$ cat config.mk
export PLATFORM = ihp-sg13g2
export DESIGN_NAME = bht_update_ctrl
export DESIGN_NICKNAME = d
export VERILOG_FILES = /design/src/rtl/bht_update_ctrl.sv
export SDC_FILE = /design/constraint.sdc
export NUM_CORES = 1
export LEC_CHECK = 0
export ABC_AREA = 1
export BUFFER_PORTS_ARGS = -buffer_cell sg13g2_buf_2
export CORE_MARGIN = 22
export CORE_UTILIZATION = 45
export CTS_CLUSTER_DIAMETER = 60
export DETAILED_ROUTE_END_ITERATION = 10
export PLACE_DENSITY = 0.69
export SYNTH_ARGS = -nofsm -noshare
export SYNTH_HDL_FRONTEND = slang
export SYNTH_SLANG_ARGS = --single-unit
$ cat constraint.sdc
create_clock -name clk -period 3.15 [get_ports clk]
set_input_delay 0.1575 -clock clk [delete_from_list [all_inputs] [get_ports clk]]
set_output_delay 0.1575 -clock clk [all_outputs]
set_load 0.1 [all_outputs]
$ cat src/rtl/bht_update_ctrl.sv
// Branch history table update controller: same-cycle fetch prediction plus FIFO-queued
// read-modify-write counter updates in idle array cycles. Define BHT_GSHARE_EN for gshare indexing.
module bht_update_ctrl #(
    parameter int IDXW         = 8,
    parameter int UPD_DEPTH    = 4,
    parameter int STARVE_LIMIT = 8
) (
    input  logic            clk,
    input  logic            rst_n,
    input  logic            fetch_req,
    input  logic [31:0]     fetch_pc,
    output logic            pred_taken,
    output logic [IDXW-1:0] pred_idx,
    output logic            fetch_stall,
    input  logic            upd_valid,
    output logic            upd_ready,
    input  logic [IDXW-1:0] upd_idx,
    input  logic            upd_taken,
    output logic [IDXW-1:0] arr_rindex,
    output logic [IDXW-1:0] arr_windex,
    output logic            arr_write_en,
    output logic [1:0]      arr_datain,
    input  logic [1:0]      arr_dataout
);
    localparam int PW = $clog2(UPD_DEPTH);
    localparam int SW = $clog2(STARVE_LIMIT + 1);
    localparam logic [PW:0]   FULL_CNT = UPD_DEPTH[PW:0];
    localparam logic [SW-1:0] LIMIT    = STARVE_LIMIT[SW-1:0];

    typedef enum logic [1:0] {IDLE, RD, WR} state_t;
    state_t state, state_nxt;

    logic [IDXW-1:0] fifo_idx   [UPD_DEPTH];
    logic            fifo_taken [UPD_DEPTH];
    logic [PW:0]     wr_ptr, rd_ptr, count;
    logic            empty, full, push, pop;
    logic [IDXW-1:0] head_idx;
    logic            head_taken;

    logic [IDXW-1:0] fetch_idx;
    logic            fetch_active, slot_free;
    logic [1:0]      cnt;
    logic [SW-1:0]   starve_cnt;
    logic            we, latch, starve_inc, starve_clr;
    logic            unused_pc;

    function automatic logic [1:0] sat(input logic [1:0] c, input logic t);
        if (t) return (c == 2'b11) ? c : c + 2'b01;
        return (c == 2'b00) ? c : c - 2'b01;
    endfunction

    assign unused_pc = ^{fetch_pc[31:IDXW+2], fetch_pc[1:0]};

`ifdef BHT_GSHARE_EN
    logic [IDXW-1:0] ghr;

    always_ff @(posedge clk or negedge rst_n) begin
        if (!rst_n)    ghr <= '0;
        else if (push) ghr <= {ghr[IDXW-2:0], upd_taken};
    end

    assign fetch_idx = fetch_pc[IDXW+1:2] ^ ghr;
`else
    assign fetch_idx = fetch_pc[IDXW+1:2];
`endif

    // FIFO of pending updates; pointers carry an extra wrap bit
    assign count      = wr_ptr - rd_ptr;
    assign empty      = (count == '0);
    assign full       = (count == FULL_CNT);
    assign upd_ready  = !full;
    assign push       = upd_valid && upd_ready;
    assign pop        = we;
    assign head_idx   = fifo_idx[rd_ptr[PW-1:0]];
    assign head_taken = fifo_taken[rd_ptr[PW-1:0]];

    always_ff @(posedge clk or negedge rst_n) begin
        if (!rst_n) begin
            wr_ptr <= '0;
            rd_ptr <= '0;
            for (int i = 0; i < UPD_DEPTH; i++) begin
                fifo_idx[i]   <= '0;
                fifo_taken[i] <= 1'b0;
            end
        end else begin
            if (push) begin
                fifo_idx[wr_ptr[PW-1:0]]   <= upd_idx;
                fifo_taken[wr_ptr[PW-1:0]] <= upd_taken;
                wr_ptr                     <= wr_ptr + 1'b1;
            end
            if (pop) rd_ptr <= rd_ptr + 1'b1;
        end
    end

    // The array port is free unless an unstalled fetch reads a different index;
    // a matching index lets the write bypass straight into the prediction.
    assign fetch_active = fetch_req && !fetch_stall;
    assign slot_free    = !fetch_active || (fetch_idx == head_idx);

    assign pred_idx     = fetch_idx;
    assign arr_rindex   = fetch_active ? fetch_idx : head_idx;
    assign pred_taken   = fetch_active && arr_dataout[1];
    assign arr_windex   = head_idx;
    assign arr_datain   = cnt;
    assign arr_write_en = we;

    always_comb begin
        state_nxt  = state;
        we         = 1'b0;
        latch      = 1'b0;
        starve_inc = 1'b0;
        starve_clr = 1'b0;
        case (state)
            IDLE: if (!empty) state_nxt = RD;
            RD: begin
                if (slot_free) begin
                    latch     = 1'b1;
                    state_nxt = WR;
                end else begin
                    starve_inc = 1'b1;
                end
            end
            WR: begin
                if (slot_free) begin
                    we         = 1'b1;
                    starve_clr = 1'b1;
                    state_nxt  = (count > 1 || push) ? RD : IDLE;
                end else begin
                    starve_inc = 1'b1;
                end
            end
            default: state_nxt = IDLE;
        endcase
    end

    always_ff @(posedge clk or negedge rst_n) begin
        if (!rst_n) begin
            state       <= IDLE;
            cnt         <= 2'b10;
            starve_cnt  <= '0;
            fetch_stall <= 1'b0;
        end else begin
            state <= state_nxt;
            if (latch) cnt <= sat(arr_dataout, head_taken);
            if (starve_clr)
                starve_cnt <= '0;
            else if (starve_inc && starve_cnt < LIMIT)
                starve_cnt <= starve_cnt + 1'b1;
            fetch_stall <= (starve_cnt >= LIMIT);
        end
    end
endmodule

$ cat ihp-sg13g2_excerpts/config.mk
# From ihp-sg13g2/config.mk (excerpt)
# A value set with ?= is a default, which the design's own settings replace.
export DONT_USE_CELLS += \
sg13g2_lgcp_1 \
sg13g2_sighold \
sg13g2_slgcp_1 \
sg13g2_dfrbp_2
export IO_PLACER_V ?= Metal2
export IO_PLACER_H ?= Metal3
export CORE_MARGIN ?= 17.5
export PLACE_DENSITY ?= 0.65
export MIN_ROUTING_LAYER    ?= Metal2
export MAX_ROUTING_LAYER    ?= Metal5
$ cat ihp-sg13g2_excerpts/tech.lef
# From ihp-sg13g2/lef/sg13g2_tech.lef (excerpt)
LAYER Metal2
  TYPE ROUTING ;
  DIRECTION VERTICAL ;
  PITCH 0.48 ;
  WIDTH 0.20 ;
END Metal2
LAYER Metal3
  TYPE ROUTING ;
  DIRECTION HORIZONTAL ;
  PITCH 0.42 ;
  WIDTH 0.20 ;
END Metal3
LAYER Metal4
  TYPE ROUTING ;
  DIRECTION VERTICAL ;
  PITCH 0.48 ;
  WIDTH 0.20 ;
END Metal4
LAYER Metal5
  TYPE ROUTING ;
  DIRECTION HORIZONTAL ;
  PITCH 0.42 ;
  WIDTH 0.20 ;
END Metal5
# From ihp-sg13g2/lef/sg13g2_stdcell.lef (excerpt)
SITE CoreSite
  CLASS CORE ;
  SIZE 0.48 BY 3.78 ;
END CoreSite
$ cat ihp-sg13g2_excerpts/setRC.tcl
# From ihp-sg13g2/setRC.tcl (excerpt)
# Resistance in kohm and capacitance in pF, per um of wire. Final timing uses extracted values instead.
set_layer_rc -layer Metal2 -resistance 2.53519E-03 -capacitance 1.69121E-04
set_layer_rc -layer Metal3 -resistance 1.54329E-03 -capacitance 1.82832E-04
set_layer_rc -layer Metal4 -resistance 6.31424E-04 -capacitance 1.66454E-04
set_layer_rc -layer Metal5 -resistance 6.84051E-04 -capacitance 8.57431E-05
set_wire_rc -signal -resistance 2.07259E-03 -capacitance 1.73072E-04
set_wire_rc -clock -resistance 2.48603E-03 -capacitance 1.44812E-04
$ cat ihp-sg13g2_excerpts/cells.lib
/* Excerpt of the cell library that the flow read, with its values unchanged. It holds, for a
   selection of cell families, the type with the most total area after synthesis of run 1. Some
   cells of the worst setup path after layout of run 1 are included. Some of that path's arcs have
   their delay table, in full. Everything else is left out. */
/* ihp-sg13g2/lib/sg13g2_stdcell_typ_1p20V_25C.lib */
library (sg13g2_stdcell_typ_1p20V_25C) {
  delay_model : table_lookup;
  capacitive_load_unit (1,pf);
  leakage_power_unit : "1pW";
  time_unit : "1ns";
  voltage_unit : "1V";
  input_threshold_pct_fall : 50;
  input_threshold_pct_rise : 50;
  nom_temperature : 25;
  nom_voltage : 1.2;
  output_threshold_pct_fall : 50;
  output_threshold_pct_rise : 50;
  slew_lower_threshold_pct_fall : 20;
  slew_lower_threshold_pct_rise : 20;
  slew_upper_threshold_pct_fall : 80;
  slew_upper_threshold_pct_rise : 80;
  operating_conditions (sg13g2_stdcell_typ_1p20V_25C) {
    process : 1;
    temperature : 25;
    voltage : 1.2;
  }
  lu_table_template (TIMING_DELAY_7x7ds1) {
    variable_1 : input_net_transition;
    variable_2 : total_output_net_capacitance;
  }
  cell (sg13g2_buf_1) {
    area : 7.2576;
    pin (X) {
      direction : "output";
      function : "A";
      max_capacitance : 0.3;
      timing () {
        related_pin : "A";
        timing_sense : positive_unate;
        timing_type : combinational;
        cell_rise (TIMING_DELAY_7x7ds1) {
          index_1 ("0.0186, 0.0966, 0.174, 0.3294, 0.6408, 1.263, 2.5074");
          index_2 ("0.001, 0.0234, 0.039, 0.0648, 0.108, 0.18, 0.3");
          values ( \
            "0.0497009, 0.115315, 0.158891, 0.230819, 0.350969, 0.551218, 0.884669", \
            "0.0829743, 0.149228, 0.192875, 0.26469, 0.385024, 0.585176, 0.91895", \
            "0.103788, 0.170779, 0.214343, 0.286279, 0.406452, 0.606907, 0.940268", \
            "0.132908, 0.202704, 0.246186, 0.317797, 0.437829, 0.63809, 0.971759", \
            "0.172056, 0.249008, 0.292117, 0.363637, 0.483223, 0.683356, 1.01661", \
            "0.224761, 0.315172, 0.358203, 0.429152, 0.5489, 0.747993, 1.08054", \
            "0.295565, 0.406667, 0.45348, 0.525325, 0.64542, 0.845755, 1.1786" \
          );
        }
      }
    }
    pin (A) {
      direction : "input";
      capacitance : 0.00226339;
    }
  }
  cell (sg13g2_dfrbpq_1) {
    area : 48.9888;
    cell_leakage_power : 510.516;
    pin (Q) {
      direction : "output";
      function : "IQ";
      max_capacitance : 0.3;
    }
    pin (CLK) {
      direction : "input";
      capacitance : 0.00276968;
    }
    pin (D) {
      direction : "input";
      capacitance : 0.00141962;
    }
    pin (RESET_B) {
      direction : "input";
      capacitance : 0.00508666;
    }
    ff (IQ,IQN) {
      clear : "RESET_B'";
      clocked_on : "CLK";
      next_state : "D";
    }
  }
  cell (sg13g2_nand2_1) {
    area : 7.2576;
    cell_leakage_power : 81.2456;
    pin (Y) {
      direction : "output";
      function : "!(A*B)";
      max_capacitance : 0.3;
      timing () {
        related_pin : "B";
        timing_sense : negative_unate;
        timing_type : combinational;
        cell_rise (TIMING_DELAY_7x7ds1) {
          index_1 ("0.0186, 0.0966, 0.174, 0.3294, 0.6408, 1.263, 2.5074");
          index_2 ("0.001, 0.0234, 0.039, 0.0648, 0.108, 0.18, 0.3");
          values ( \
            "0.0264791, 0.090237, 0.133536, 0.204924, 0.324401, 0.523744, 0.855106", \
            "0.0522366, 0.133473, 0.178013, 0.249646, 0.36911, 0.568743, 0.899858", \
            "0.0659379, 0.1681, 0.217453, 0.29175, 0.411651, 0.610547, 0.942475", \
            "0.0840519, 0.222351, 0.284003, 0.369849, 0.497313, 0.699015, 1.03054", \
            "0.106256, 0.301444, 0.384298, 0.495999, 0.649235, 0.869541, 1.20945", \
            "0.131124, 0.403961, 0.522651, 0.673976, 0.877915, 1.15026, 1.53505", \
            "0.154918, 0.530652, 0.699457, 0.919187, 1.20134, 1.57142, 2.06205" \
          );
        }
      }
    }
    pin (A) {
      direction : "input";
      capacitance : 0.00288593;
    }
    pin (B) {
      direction : "input";
      capacitance : 0.00297812;
    }
  }
  cell (sg13g2_o21ai_1) {
    area : 9.072;
    cell_leakage_power : 126.64;
    pin (Y) {
      direction : "output";
      function : "!((A1+A2)*B1)";
      max_capacitance : 0.3;
    }
    pin (A1) {
      direction : "input";
      capacitance : 0.00337155;
    }
    pin (A2) {
      direction : "input";
      capacitance : 0.0033406;
    }
    pin (B1) {
      direction : "input";
      capacitance : 0.00320963;
    }
  }
}
; ---- Yosys cells after proc, flatten, opt, wreduce, memory -nomap -nowiden
; Cells that the tools add are included.
; Widths: inputs -> output; s select.
[word_totals]
regBits = 51
input_bits = 47
out_inout_bits = 30
elab_cells = 83
[op_classes]
n_addsub = 6
order_cmp = 6
n_eq_ne = 8
mux = 31
n_bitwise = 2
n_reduce_logical = 16
[ops]
columns = op, n
row1 = $bwmux 32, 1
row2 = $mux 8, 4
row3 = $bmux 8 s2, 1
row4 = $demux 8 s2, 1
row5 = $mux 2, 7
row6 = $mux 1, 11
row7 = $eq 8x8->1, 1
row8 = $mux 4, 2
row9 = $add 3x1->3 const B, 2
row10 = $ge 3x3->1 const B, 2
row11 = $ne 2x2->1 const B, 3
row12 = $not 2->3, 2
row13 = $pmux 2 s3, 1
row14 = $logic_and 1x1->1, 5
row15 = $add 4x1->4 const B, 1
row16 = $bwmux 4, 1
row17 = $eq 2x2->1 const B, 2
row18 = $ge 4x4->1 const B, 1
row19 = $logic_not 2->1, 2
row20 = $lt 4x4->1 const B, 1
row21 = $eq 3x3->1 const B, 1
row22 = $gt 3x1->1 const B, 1
row23 = $logic_not 1->1, 3
row24 = $logic_not 3->1, 1
row25 = 11 further kinds, 12

; ---- Logic depth before layout (Yosys ltp)
; Gate-level depths: netlist of run 1.
[depth]
depth_word = 11
depth_mapped = 16
mapped_depth_nobuf = 15

; ---- Worst setup path before layout of run 1
; No wires, ideal clock.
[synth_path]
path_kind = register -> output
from = reg fetch_stall
to = out arr_rindex[1]
arrival_time_ns = 1.670
required_time_ns = 2.992
setup_slack_ns = 1.322
path_stages_with_launch = 5
path_buffers = 1
path_cell_list = dfrbpq_1 nor2b_1 inv_1 buf_1 o21ai_1
[synth_via]
elab_chain_cells = 3
[synth_lines]
columns = item, line_no
row1 = "start, declared", 14  ; output logic fetch_stall,
row2 = "start signal, assigned", 149  ; fetch_stall <= (starve_cnt >= LIMIT);
row3 = $logic_not 1->1, 97  ; assign fetch_active = fetch_req && !fetch_stall;
row4 = $logic_and 1x1->1, 97
row5 = $mux 8, 101  ; assign arr_rindex = fetch_active ? fetch_idx : head_idx;
row6 = "end, declared", 19  ; output logic [IDXW-1:0] arr_rindex,
; No other way between the ends.

; ---- Worst setup path after layout of run 1
[layout_path]
from = reg rd_ptr[0]
to = out arr_write_en
[layout_via]
elab_chain_cells = 8
[layout_lines]
columns = item, line_no
row1 = "start, declared", 35  ; logic [PW:0] wr_ptr, rd_ptr, count;
row2 = "start signal, assigned", 91  ; if (pop) rd_ptr <= rd_ptr + 1'b1;
row3 = $not 2->3 (not written as such), 74  ; assign head_idx = fifo_idx[rd_ptr[PW-1:0]];
row4 = $bmux 8 s2, 74
row5 = $mux 8 (not written as such) (2 in series), 74
row6 = $eq 8x8->1, 98  ; assign slot_free = !fetch_active || (fetch_idx == head_idx);
row7 = $logic_or 1x1->1, 98
row8 = $mux 1, 124  ; if (slot_free) begin
row9 = $mux 1, 113  ; case (state)
row10 = "end, declared", 21  ; output logic arr_write_en,
; No other way between the ends. The select of a mux whose other input is x is not followed.

; ---- Cells and area after synthesis of run 1, for the excerpt's cell types
[synth_cells_by_type]
columns = cell, n, area_um2
row1 = dfrbpq_1, 51, 2498.4
row2 = nand2_1, 84, 609.6
row3 = o21ai_1, 46, 417.3
row4 = buf_1, 9, 65.3
row5 = types not in the excerpt (21), 163, 1585.8
row6 = total, 353, 5176.5

; ---- Cell delays on the worst setup path of the routed design of run 1
; Loads are pin plus wire capacitance. Wire resistance can move a delay away from a plain table lookup.
[layout_path_start]
path_kind = register -> output
launch_clock_arrival_ns = 0.2350
[layout_arcs]
columns = cell, arc, edges, wire_delay_in_ns, input_slew_ns, fanout, output_load_pF, arc_delay_ns, out_arrival_ns
row1 = dfrbpq_1, CLK->Q, rise->rise, 0.0000, 0.0473, 6, 0.0321, 0.2596, 0.4946
row2 = buf_1, A->X, rise->rise, 0.0005, 0.1358, 5, 0.0347, 0.1915, 0.6866
row3 = buf_1, A->X, rise->rise, 0.0006, 0.1474, 8, 0.0432, 0.2185, 0.9056
row4 = nor2_1, A->Y, rise->fall, 0.0004, 0.1813, 2, 0.0096, 0.1033, 1.0093
row5 = a21oi_1, A2->Y, fall->rise, 0.0001, 0.0683, 2, 0.0121, 0.1396, 1.1491
row6 = nand3_1, A->Y, rise->fall, 0.0001, 0.1243, 1, 0.0032, 0.0908, 1.2400
row7 = nand2_1, B->Y, fall->rise, 0.0000, 0.0684, 1, 0.0100, 0.0730, 1.3130
row8 = nand2_1, A->Y, rise->fall, 0.0002, 0.0600, 1, 0.0087, 0.0779, 1.3911
row9 = nor2_2, B->Y, fall->rise, 0.0001, 0.0654, 1, 0.0064, 0.0618, 1.4530
row10 = nand2_2, A->Y, rise->fall, 0.0000, 0.0512, 3, 0.0219, 0.0860, 1.5391
row11 = nand2_2, A->Y, fall->rise, 0.0006, 0.0788, 2, 0.0111, 0.0534, 1.5931
row12 = nand2_2, A->Y, rise->fall, 0.0001, 0.0438, 8, 0.0393, 0.1240, 1.7172
row13 = inv_2, A->Y, fall->rise, 0.0004, 0.1320, 3, 0.0136, 0.0659, 1.7835
row14 = buf_2, A->X, rise->rise, 0.0001, 0.0524, 1, 0.1021, 0.2193, 2.0029
[layout_capture]
arrival_time_ns = 2.0042
required_time_ns = 2.9925
setup_slack_ns = 0.9883

==> metrics.md, run 1 <==
| Metric | Value |
|---|---|
| Reg2reg start | `rd_ptr[0]` |
| Mean post-synth cell area | `14.7 um^2` |
| Pin count of the biggest net entering global routing | `9` |
| Share of cells above drive strength 1 | `0.214` |
| Post-CTS Resized | `0` |
| H-tree level count | `3` |
| Pwr dens | `595 mW/mm^2` |
| HP Class | `in -> reg` |
| Slowest Stage Delay on Critical Path | `0.26 ns` |
| Type of origin of the critical path | `flip-flop` |
| Worst skew pair latency | `0.24 ns` |
| Metal4 WL | `103 um` |
| CTS root buffer | `buf_4` |
| Peak supply drop | `9.15 mV` |
| Hold_buf cts | `0` |
| Post-route core utilization | `0.501` |
| Gate Count Post-Synth | `353` |
| RSZ-0062 raised after global routing | `no` |
| Yosys Warn Count | `1` |
| Slew Viols, Final | `0` |
| Final worst path period share | `0.686` |
| # diodes | `0` |
| Critical Path RT | `2.99 ns` |
| Synthesized flop and latch total | `51` |
| CP most frequent cell | `nand2_2` |
| Worst clock skew | `0.00313 ns` |
| Die W | `151 um` |
| Max_cap viols | `0` |
| Die area | `0.0229 mm^2` |
| Starting Density | `0.457` |
| CP max stage cell | `dfrbpq_1` |
| Worst Reg-to-Reg Cells | `12` |
| Final Cell Area | `0.00568 mm^2` |
| Endpoints failing setup | `0` |
| Placed Area | `0.00552 mm^2` |
| Boundary pin count | `77` |
| Worst path arrival time | `2.00 ns` |
| Tap cells | `0` |
| Vias | `2321` |
| Status | `finished, final reports clean` |
| Worst reg-to-reg setup slack | `1.29 ns` |
| Max_slew headroom | `0.891` |
| Setup Fix Bufs, Post-CTS | `0` |
| Achievable Freq | `463 MHz` |
| # rows | `28` |
| Hold Path Origin | `upd_valid` |
| Crit-path max FO | `8` |
| Clk sinks | `51` |
| Wl on Metal2 | `5.22 mm` |
| Hold Path Depth | `3` |
| Dpl hpwl | `7.34 mm` |
| Worst slew pin tran | `0.275 ns` |
| Inserted Clock Buffers | `9` |
| Grt ovf | `0` |
| Reg2reg end | `fifo_idx[26]` |
| Max-fanout violation count | `0` |
| Hold Path Sink | `wr_ptr[0]` |
| Sequential-to-total area share from yosys stat | `0.483` |
| Fillers | `680` |
| Tightest hold margin | `0.136 ns` |
| I/O Buffers | `52` |
| Post-Route WL | `9.30 mm` |
| Hold Violations, Final | `0` |
| Mapped Area | `0.00518 mm^2` |
| Net count of the mapped netlist | `400` |
| Cell-by-cell trace of the critical path | `buf_1, buf_1, nor2_1, a21oi_1, nand3_1, nand2_1, nand2_1, nor2_2, nand2_2, nand2_2, nand2_2, inv_2, buf_2` |
| Post-synth cell types | `25` |
| Core ar. | `0.0113 mm^2` |
| RD Place Congestion | `0.534` |
| ANT nets after route | `0` |
| TritonCTS clock tree | `done` |
| Setup crit end kind | `output port` |
| Nets | `464` |
| DR pass1 iterations | `4` |
| Max clock buf depth | `2` |
| Crit-path leading delay family | `buffers and inverters` |
| First-pass GRT wire length | `14.6 mm` |
| Post-route DRC violation count | `0` |
| Final Total Pwr | `3380 uW` |
| Crit Path Category | `reg -> out` |
| DR vias/cell | `5.53` |
| Clk slew on worst S/H paths | `0.05 ns` |
| Setup TNS | `0 ns` |
| Gr usage total | `0.0565` |
| WL per Instance | `22.1 um` |
| Tmin final | `2.16 ns` |
| Metal3 wire length | `3.98 mm` |
| Vias in the first global route | `2415` |
| P&R area growth vs syn | `9.71%` |
| CP Buf/Inv Count | `4` |
| Die Height | `151 um` |
| Pleak | `0.380 uW` |
| Number of antenna violations at the first check in global routing | `0` |
| Drt first-iter violations | `65` |
cells by family (layout without fill, tap and decap cells):
kind of cell	Yosys count	in the layout	synth area share
XOR/XNOR	12	12	0.0336
buffers and inverters	63	130	0.101
flip-flops	51	51	0.483
AO/OA/AOI/OAI	55	55	0.0981
AND/OR/NAND/NOR	169	169	0.274
multiplexers	3	3	0.0105
tightest hold or removal path, cell delays in order:
cell and delay (ns):
buf_2 0.06, nand2_2 0.05, xnor2_1 0.07
how the worst max path moves through the flow:
stage | end | depth (start not counted) | startpoint
CTS | arr_write_en | 13 | rd_ptr[0]
global placement | arr_write_en | 13 | rd_ptr[0]
detailed placement | arr_write_en | 13 | rd_ptr[0]
floorplan | arr_rindex[1] | 4 | fetch_stall
finish | arr_write_en | 13 | rd_ptr[0]
global route | arr_write_en | 13 | rd_ptr[0]
sequential cells by signal, indices dropped and copies added (netlist names):
signal       flops
state            2
fifo_idx        32
rd_ptr           3
starve_cnt       4
arr_datain       2
fetch_stall      1
wr_ptr           3
fifo_taken       4
metal layers:
| metal | vias up | global-route usage | share of wire |
|---|---|---|---|
| Metal4 | 0 | 0 | 0.011 |
| Metal5 | - | 0 | 0 |
| Metal2 | 1025 | 0.150 | 0.56 |
| Metal3 | 25 | 0.0841 | 0.43 |
| Metal1 | 1271 | - | - |
synth_stat cells, drive strengths merged:
cell / n / area (um^2)
nand2: 99 / 773
dfrbpq: 51 / 2500
o21ai: 46 / 417
inv: 43 / 243
nand3: 23 / 209
buf: 20 / 279
nor2: 20 / 156
nor2b: 18 / 192
xnor2: 8 / 116
a21oi: 7 / 63.5
nand2b: 5 / 45.4
xor2: 4 / 58.1
mux2: 3 / 54.4
nand4: 2 / 21.8
a21o: 1 / 12.7
a221oi: 1 / 14.5
nand3b: 1 / 12.7
nor3: 1 / 9.07
where the power goes:
part / switching (uW) / total [uW] / internal [uW]
clock network: 143 / 254 / 110
logic: 1250 / 1720 / 468
registers: 114 / 1410 / 1290
total: 1510 / 3380 / 1870
placed cells by master (no fill, tap or decap), drive strengths merged:
master,Yosys,final
dfrbpq,51,51
a21oi,7,7
xnor2,8,8
mux2,3,3
nand4,2,2
nand2b,5,5
inv,43,48
xor2,4,4
nand2,99,99
nor3,1,1
nand3,23,23
buf,20,82
a221oi,1,1
o21ai,46,46
nand3b,1,1
nor2b,18,18
nor2,20,20
a21o,1,1
cell type report:
cell class	instances	area (um^2)	share of cell area
Timing Repair Buffer	73	624	0.110
Sequential cell	51	2500	0.440
Multi-Input combinational cell	239	2160	0.380
Clock buffer	9	131	0.0230
Inverter	43	243	0.0428
Clock inverter	5	27.2	0.00479
through the flow:
stage | setup slack [ns] | cells
2_1_floorplan | 1.32 | 353
3_3_place_gp | 1.27 | 406
3_5_place_dp | 1.24 | 406
4_1_cts | 0.960 | 420
5_1_grt | 0.816 | 420
6_report | 0.988 | 420
No activity file was read; power rests on OpenSTA's default activity.
==> run 2, diff against run 1 <==
--- a/config.mk
+++ b/config.mk
@@ -5,13 +5,13 @@
 export SDC_FILE = /design/constraint.sdc
 export NUM_CORES = 1
 export LEC_CHECK = 0
-export ABC_AREA = 1
+export ABC_AREA = 0
 export BUFFER_PORTS_ARGS = -buffer_cell sg13g2_buf_2
 export CORE_MARGIN = 22
 export CORE_UTILIZATION = 45
 export CTS_CLUSTER_DIAMETER = 60
 export DETAILED_ROUTE_END_ITERATION = 10
-export PLACE_DENSITY = 0.69
+export PLACE_DENSITY = 0.7
 export SYNTH_ARGS = -nofsm -noshare
 export SYNTH_HDL_FRONTEND = slang
 export SYNTH_SLANG_ARGS = --single-unit
==> constraint.sdc (replaced) <==
create_clock -name clk -period 2.08 [get_ports clk]
set_input_delay 0.104 -clock clk [delete_from_list [all_inputs] [get_ports clk]]
set_output_delay 0.104 -clock clk [all_outputs]
set_load 0.1 [all_outputs]
==> metrics.md, run 2 <==
| Metric | Value |
|---|---|
| Internal power | `3220 uW (+72%)` |
| ANT nets after route | `0 (unchanged)` |
| Vias | `1770 (-24%)` |
| Largest regs | `fifo_idx x32, fifo_taken x4, starve_cnt x4` |
| Sw frac | `0.405 (-0.0413)` |
| Synthesized flop and latch total | `51 (unchanged)` |
| Post-synthesis compound-gate area fraction | `0.0444 (-0.0537)` |
| Most flops, register | `fifo_idx` |
| Post-route DRC violation count | `0 (unchanged)` |
| Max-fanout violation count | `0 (unchanged)` |
| Slew Viols, Final | `0 (unchanged)` |
| Max_cap viols | `0 (unchanged)` |
| Top cell type's share of synthesized area | `0.497 (+0.0148)` |
| Share of cells above drive strength 1 | `0.257 (+0.0424)` |
| Worst skew pair latency | `0.23 ns (about the same)` |
| Peak supply drop | `6.87 mV (-25%)` |
| P&R area growth vs syn | `12.0%` |
| Final worst path period share | `0.888` |
| Hold_buf cts | `0 (unchanged)` |
| Worst path arrival time | `1.74 ns (-0.26 ns)` |
| Setup crit end kind | `output port` |
| Die area | `0.0224 mm^2 (-2.1%)` |
| XOR/XNOR Fraction of Synth Area | `0.0491 (+0.0155)` |
| Most frequent cells in the layout | `buf_2 (56), dfrbpq_1 (50), mux2_1 (49)` |
| Post-CTS Resized | `0 (unchanged)` |
| Worst Setup EP | `arr_write_en` |
| # diodes | `0 (unchanged)` |
| Setup Fix Bufs, Post-CTS | `0 (unchanged)` |
| CTS root buffer | `buf_4` |
| Status | `finished, final reports clean` |
| Fillers | `587 (-14%)` |
| Worst Reg-to-Reg Cells | `8 (-4)` |
| WL per Instance | `28.5 um (+29%)` |
| Crit Path Category | `reg -> out` |
| Nets | `342 (-26%)` |
| H-tree level count | `3 (unchanged)` |
| Clock power share | `0.071 (-0.004)` |
| # rows | `27 (-3.6%)` |
| Reg2reg start | `rd_ptr[1]` |
| Tightest hold margin | `0.0807 ns (-0.0549 ns)` |
| RD Place Congestion | `0.508 (-4.8%)` |
| Tmin final | `1.85 ns` |
| Dpl hpwl | `6.74 mm (-8.2%)` |
| DR vias/cell | `5.90 (+6.8%)` |
| Placed Area | `0.00545 mm^2 (-1.2%)` |
| Gate Count Post-Synth | `231 (-35%)` |
| Max FFs per register | `32 (unchanged)` |
| HP Class | `in -> reg` |
| Post-synthesis simple-gate area fraction | `0.0943 (-0.180)` |
| First-pass GRT wire length | `13.0 mm (-11%)` |
| Most frequent cell after synthesis | `dfrbpq_1` |
| Critical Path Start | `rd_ptr[1]` |
| Core ar. | `0.0107 mm^2 (-5.3%)` |
| Reg2reg end | `state[0]` |
| Critical Path RT | `1.98 ns (-1.01 ns)` |
| Post-Route WL | `8.56 mm (-8.0%)` |
| Starting Density | `0.468 (+0.0112)` |
| Yosys Warn Count | `1 (unchanged)` |
| Setup TNS | `0 ns (unchanged)` |
| Die Height | `150 um (-1.1%)` |
| Gr usage total | `0.0531 (-0.00333)` |
| Worst slack, placed | `0.317 ns (-0.919 ns)` |
| Inserted Clock Buffers | `9 (unchanged)` |
| TritonCTS clock tree | `done` |
| Pleak | `0.355 uW (-6.4%)` |
| Clk slew on worst S/H paths | `0.05 ns (about the same)` |
| Boundary pin count | `77 (unchanged)` |
| Pwr dens | `962 mW/mm^2 (+62%)` |
| Sequential share of power | `0.416 (about the same)` |
| Synth top cells by count | `dfrbpq_1 (51), mux2_1 (49), xnor2_1 (15), buf_1 (14)` |
| I/O Buffers | `52 (unchanged)` |
| Max_slew headroom | `0.823 (-0.0673)` |
| Type of origin of the critical path | `flip-flop` |
| Ys flop type | `dfrbpq_1` |
| Largest area contributor in the netlist | `dfrbpq_1` |
| DR pass1 iterations | `4 (unchanged)` |
| Endpoints failing setup | `0 (unchanged)` |
| Clk sinks | `51 (unchanged)` |
| Worst reg-to-reg setup slack | `0.33 ns (-0.96 ns)` |
| Pin count of the biggest net entering global routing | `9 (unchanged)` |
| Tap cells | `0 (unchanged)` |
| Worst slew pin tran | `0.443 ns (+0.169 ns)` |
| Number of antenna violations at the first check in global routing | `0 (unchanged)` |
| Post-synth cell types | `32 (+28%)` |
| Main area contributors after synthesis | `dfrbpq_1 (50%), mux2_1 (18%), mux4_1 (6.8%), xnor2_1 (4.3%), buf_1 (2.0%)` |
| Achievable Freq | `542 MHz` |
| Mapped Area | `0.00502 mm^2 (-3.0%)` |
| Drt first-iter violations | `65 (unchanged)` |
| RSZ-0062 raised after global routing | `no` |
| Setup WS post-layout | `0.233 ns (-0.755 ns)` |
| Net count of the mapped netlist | `278 (-31%)` |
| Die W | `150 um (-1.1%)` |
| Sequential-to-total area share from yosys stat | `0.497 (+0.0148)` |
| Crit-path max FO | `8 (unchanged)` |
| Max clock buf depth | `2 (unchanged)` |
| Worst clock skew | `0.00285 ns (-0.000275 ns)` |
| Grt ovf | `0 (unchanged)` |
| Most common cell after layout, fill and taps aside | `buf_2` |
| Mean post-synth cell area | `21.7 um^2 (+48%)` |
| Final Cell Area | `0.00563 mm^2 (-0.93%)` |
| Vias in the first global route | `1924 (-20%)` |
| Hold Path Origin | `upd_idx[4]` |
| Post-synthesis mux area share | `0.253 (+0.243)` |
| Sw Pwr | `2190 uW (+45%)` |
| Combinational power share | `0.513 (+0.004)` |
| Hold Violations, Final | `0 (unchanged)` |
| Largest family of logic cells by synthesized area | `multiplexers` |
[run 2: worst min path at each step]
stage	cells past startpoint	slack, ns	end
after floorplan	0	0.20	arr_datain[0]
after global placement	0	0.28	fetch_stall
after detailed placement	0	0.28	fetch_stall
after CTS	2	0.07	fifo_taken[3]
after global routing	2	0.06	fifo_idx[23]
final	2	0.08	fifo_idx[4]
[run 2: kinds of logic after synthesis]
family | count (synthesis)
buf+inv | 28
flops | 51
simple gates | 51
mux | 60
xor+xnor | 17
compound gates | 24
[run 2: metrics by stage]
stage               cells  power [uW]  utilization
floorplan             231        4650            -
global placement      284        5050        0.508
detailed placement    284        5080        0.508
CTS                   300        5470        0.524
global route          300        5660        0.524
finish                300        5410        0.524
[run 2: layout make-up]
type                       instances  area (um^2)  share of cell area
sequential                        51         2500               0.444
inverter                           7         39.9             0.00709
clock inverter                     5         27.2             0.00484
timing repair buffer              74          693               0.123
clock buffer                      11          145              0.0258
multi-input combinational        152         2220               0.395
[run 2: layer usage]
metal	vias to the layer above	GRT usage	wire (um)
Metal1	997	-	-
Metal2	761	0.135	4870
Metal3	12	0.0837	3630
Metal4	0	0	56
Metal5	-	0	0
[run 2: power by group through the flow]
stage,sequential (uW),clock (uW),combinational [uW]
5_1_grt,2300,428,2930
3_3_place_gp,2270,0,2790
6_report,2250,385,2780
2_1_floorplan,2230,0,2420
3_5_place_dp,2270,0,2800
4_1_cts,2260,399,2810
[run 2: worst max-delay path: stages (launching register included)]
cell and delay (ns):
dfrbpq_1 0.33, buf_2 0.16, mux4_1 0.19, xnor2_1 0.11, nand4_1 0.18, o21ai_1 0.23
and2_2 0.20, buf_16 0.11
==> run 3, diff against run 2 <==
--- a/config.mk
+++ b/config.mk
@@ -8,10 +8,10 @@
 export ABC_AREA = 0
 export BUFFER_PORTS_ARGS = -buffer_cell sg13g2_buf_2
 export CORE_MARGIN = 22
-export CORE_UTILIZATION = 45
+export CORE_UTILIZATION = 54
 export CTS_CLUSTER_DIAMETER = 60
 export DETAILED_ROUTE_END_ITERATION = 10
-export PLACE_DENSITY = 0.7
+export PLACE_DENSITY = 0.82
 export SYNTH_ARGS = -nofsm -noshare
 export SYNTH_HDL_FRONTEND = slang
 export SYNTH_SLANG_ARGS = --single-unit
==> metrics.md, run 3 (synthesis gave the netlist of run 2 again) <==
| Metric | Value |
|---|---|
| Status | `finished, final reports clean` |
| Post-route DRC violation count | `0 (unchanged)` |
| Worst Reg-to-Reg Cells | `9 (+1)` |
| Drt first-iter violations | `104 (+60%)` |
| Pleak | `0.253 uW (-29%)` |
| # rows | `25 (-7.4%)` |
| Vias in the first global route | `1994 (+3.6%)` |
| Achievable Freq | `550 MHz (+1.6%)` |
| Post-route core utilization | `0.621 (+0.0966)` |
| Crit Path Category | `reg -> out` |
| Placed Area | `0.00547 mm^2 (+0.27%)` |
| Hold Path Sink | `fifo_idx[2]` |
| Tmin final | `1.82 ns (-0.0296 ns)` |
| Worst reg-to-reg setup slack | `0.31 ns (-0.02 ns)` |
| Final Cell Area | `0.00563 mm^2 (+0.13%)` |
| H-tree level count | `3 (unchanged)` |
| ANT nets after route | `0 (unchanged)` |
| Nets | `341 (-0.29%)` |
| DR pass1 iterations | `4 (unchanged)` |
| Largest regs | `fifo_idx x32, fifo_taken x4, starve_cnt x4` |
| Number of antenna violations at the first check in global routing | `0 (unchanged)` |
| Pin count of the biggest net entering global routing | `9 (unchanged)` |
| Tightest hold margin | `0.0753 ns (-0.00540 ns)` |
| Area of the multi-input gates | `0.00222 mm^2 (unchanged)` |
| Pwr dens | `970 mW/mm^2 (+0.86%)` |
| TritonCTS clock tree | `done` |
| Boundary pin count | `77 (unchanged)` |
| Reg2reg end | `starve_cnt[2]` |
| Max_slew headroom | `0.862 (+0.0384)` |
| Critical Path Start | `rd_ptr[0]` |
| Peak supply drop | `10.1 mV (+47%)` |
| Post-Route WL | `8.75 mm (+2.2%)` |
| P&R area growth vs syn | `12.2%` |
| Core ar. | `0.00907 mm^2 (-15%)` |
| Worst slew pin tran | `0.347 ns (-0.0964 ns)` |
| Clk slew on worst S/H paths | `0.05 ns (about the same)` |
| Max FFs per register | `32 (unchanged)` |
| Worst skew pair latency | `0.24 ns (about the same)` |
| Most common cell after layout, fill and taps aside | `buf_2` |
| I/O Buffers | `52 (unchanged)` |
| Clk sinks | `51 (unchanged)` |
| Starting Density | `0.554 (+0.0855)` |
| WL per Instance | `29.5 um (+3.3%)` |
| Max_cap viols | `0 (unchanged)` |
| CP Buf/Inv Count | `2 (unchanged)` |
| DR vias/cell | `6.29 (+6.5%)` |
| Die area | `0.0197 mm^2 (-12%)` |
| Slowest Stage Delay on Critical Path | `0.28 ns (-0.05 ns)` |
| Inserted Clock Buffers | `9 (unchanged)` |
| Fillers | `449 (-24%)` |
| Endpoints failing setup | `0 (unchanged)` |
| Critical Path RT | `1.98 ns (about the same)` |
| RD Place Congestion | `0.536 (+5.4%)` |
| Crit-path max FO | `8 (unchanged)` |
| CP most frequent cell | `buf_16` |
| Die Height | `140 um (-6.2%)` |
| Reg2reg start | `rd_ptr[0]` |
| Hold Path Origin | `upd_idx[2]` |
| Storage cell area | `0.00250 mm^2 (unchanged)` |
| Grt ovf | `0 (unchanged)` |
| RSZ-0062 raised after global routing | `no` |
| Worst clock skew | `0.00349 ns (+0.000636 ns)` |
| Share of cells above drive strength 1 | `0.246 (-0.0109)` |
| Post-CTS Resized | `0 (unchanged)` |
| Tap cells | `0 (unchanged)` |
| Worst path arrival time | `1.71 ns (-0.03 ns)` |
| Cell-by-cell trace of the critical path | `buf_16, mux4_1, xnor2_1, nand4_1, o21ai_1, and2_2, buf_16` |
| First-pass GRT wire length | `13.5 mm (+4.5%)` |
| Max clock buf depth | `2 (unchanged)` |
| # diodes | `0 (unchanged)` |
| Dpl hpwl | `6.72 mm (-0.30%)` |
| Final worst path period share | `0.874 (-0.0142)` |
| Slew Viols, Final | `0 (unchanged)` |
| Hold Violations, Final | `0 (unchanged)` |
| Most frequent cells in the layout | `buf_2 (51), dfrbpq_1 (50), mux2_1 (49)` |
| CTS root buffer | `buf_4` |
| Max-fanout violation count | `0 (unchanged)` |
| Final Total Pwr | `5470 uW (+0.99%)` |
| Type of origin of the critical path | `flip-flop` |
| CP max stage cell | `dfrbpq_2` |
| Gr usage total | `0.0624 (+0.00932)` |
| Vias | `1867 (+5.5%)` |
| Hold Path Depth | `2 (unchanged)` |
| Most flops, register | `fifo_idx` |
| Crit-path leading delay family | `simple AND/OR/NAND/NOR gates` |
| Setup crit end kind | `output port` |
| Die W | `140 um (-6.2%)` |
| HP Class | `in -> reg` |
-- run 3: changes by cell type in the layout (fill, tap and decap cells not counted) --
cell | previous run | this run
buf_2 | 56 | 51
buf_1 | 18 | 19
buf_16 | 1 | 2
-- run 3: where the power goes --
part           internal [uW]  switching (uW)
Sequential              2010             244
Combinational           1050            1780
Clock                    167             216
-- run 3: layout make-up --
class | instances | area share
clock buffers | 9 | 0.0232
clock inverters | 5 | 0.00483
flip-flops and latches | 51 | 0.444
inverters | 7 | 0.00709
multi-input cells | 152 | 0.394
repair buffers | 73 | 0.127
-- run 3: stage by stage --
| stage | instances | TNS, ns | setup WS, ns |
|---|---|---|---|
| 3_5_place_dp | 282 | 0 | 0.240 |
| 6_report | 297 | 0 | 0.263 |
| 4_1_cts | 297 | 0 | 0.214 |
| 3_3_place_gp | 282 | 0 | 0.289 |
| 2_1_floorplan | 231 | -0.143 | -0.0159 |
| 5_1_grt | 297 | 0 | 0.0701 |
-- run 3: worst max-delay path by stage --
stage                        end  slack [ns]  cells after the start
detailed placement     rd_ptr[0]        0.24                      7
global placement       rd_ptr[0]        0.29                      7
finish              arr_write_en        0.26                      7
global route        arr_write_en        0.07                      7
floorplan           fifo_idx[16]       -0.02                      9
CTS                 arr_write_en        0.21                      7
-- run 3: routing by layer --
metal	track usage	share of wire	vias up	wire length [um]
Metal1	-	-	991	-
Metal2	0.161	0.57	854	4980
Metal3	0.0969	0.42	22	3660
Metal4	0	0.012	0	105
Metal5	0	0	-	0
-- run 3: timing repair --
action,CTS,global route
hold buffers,0,0
endpoints found under the hold margin,0,0
setup buffers,1,0
setup endpoints to repair,1,0
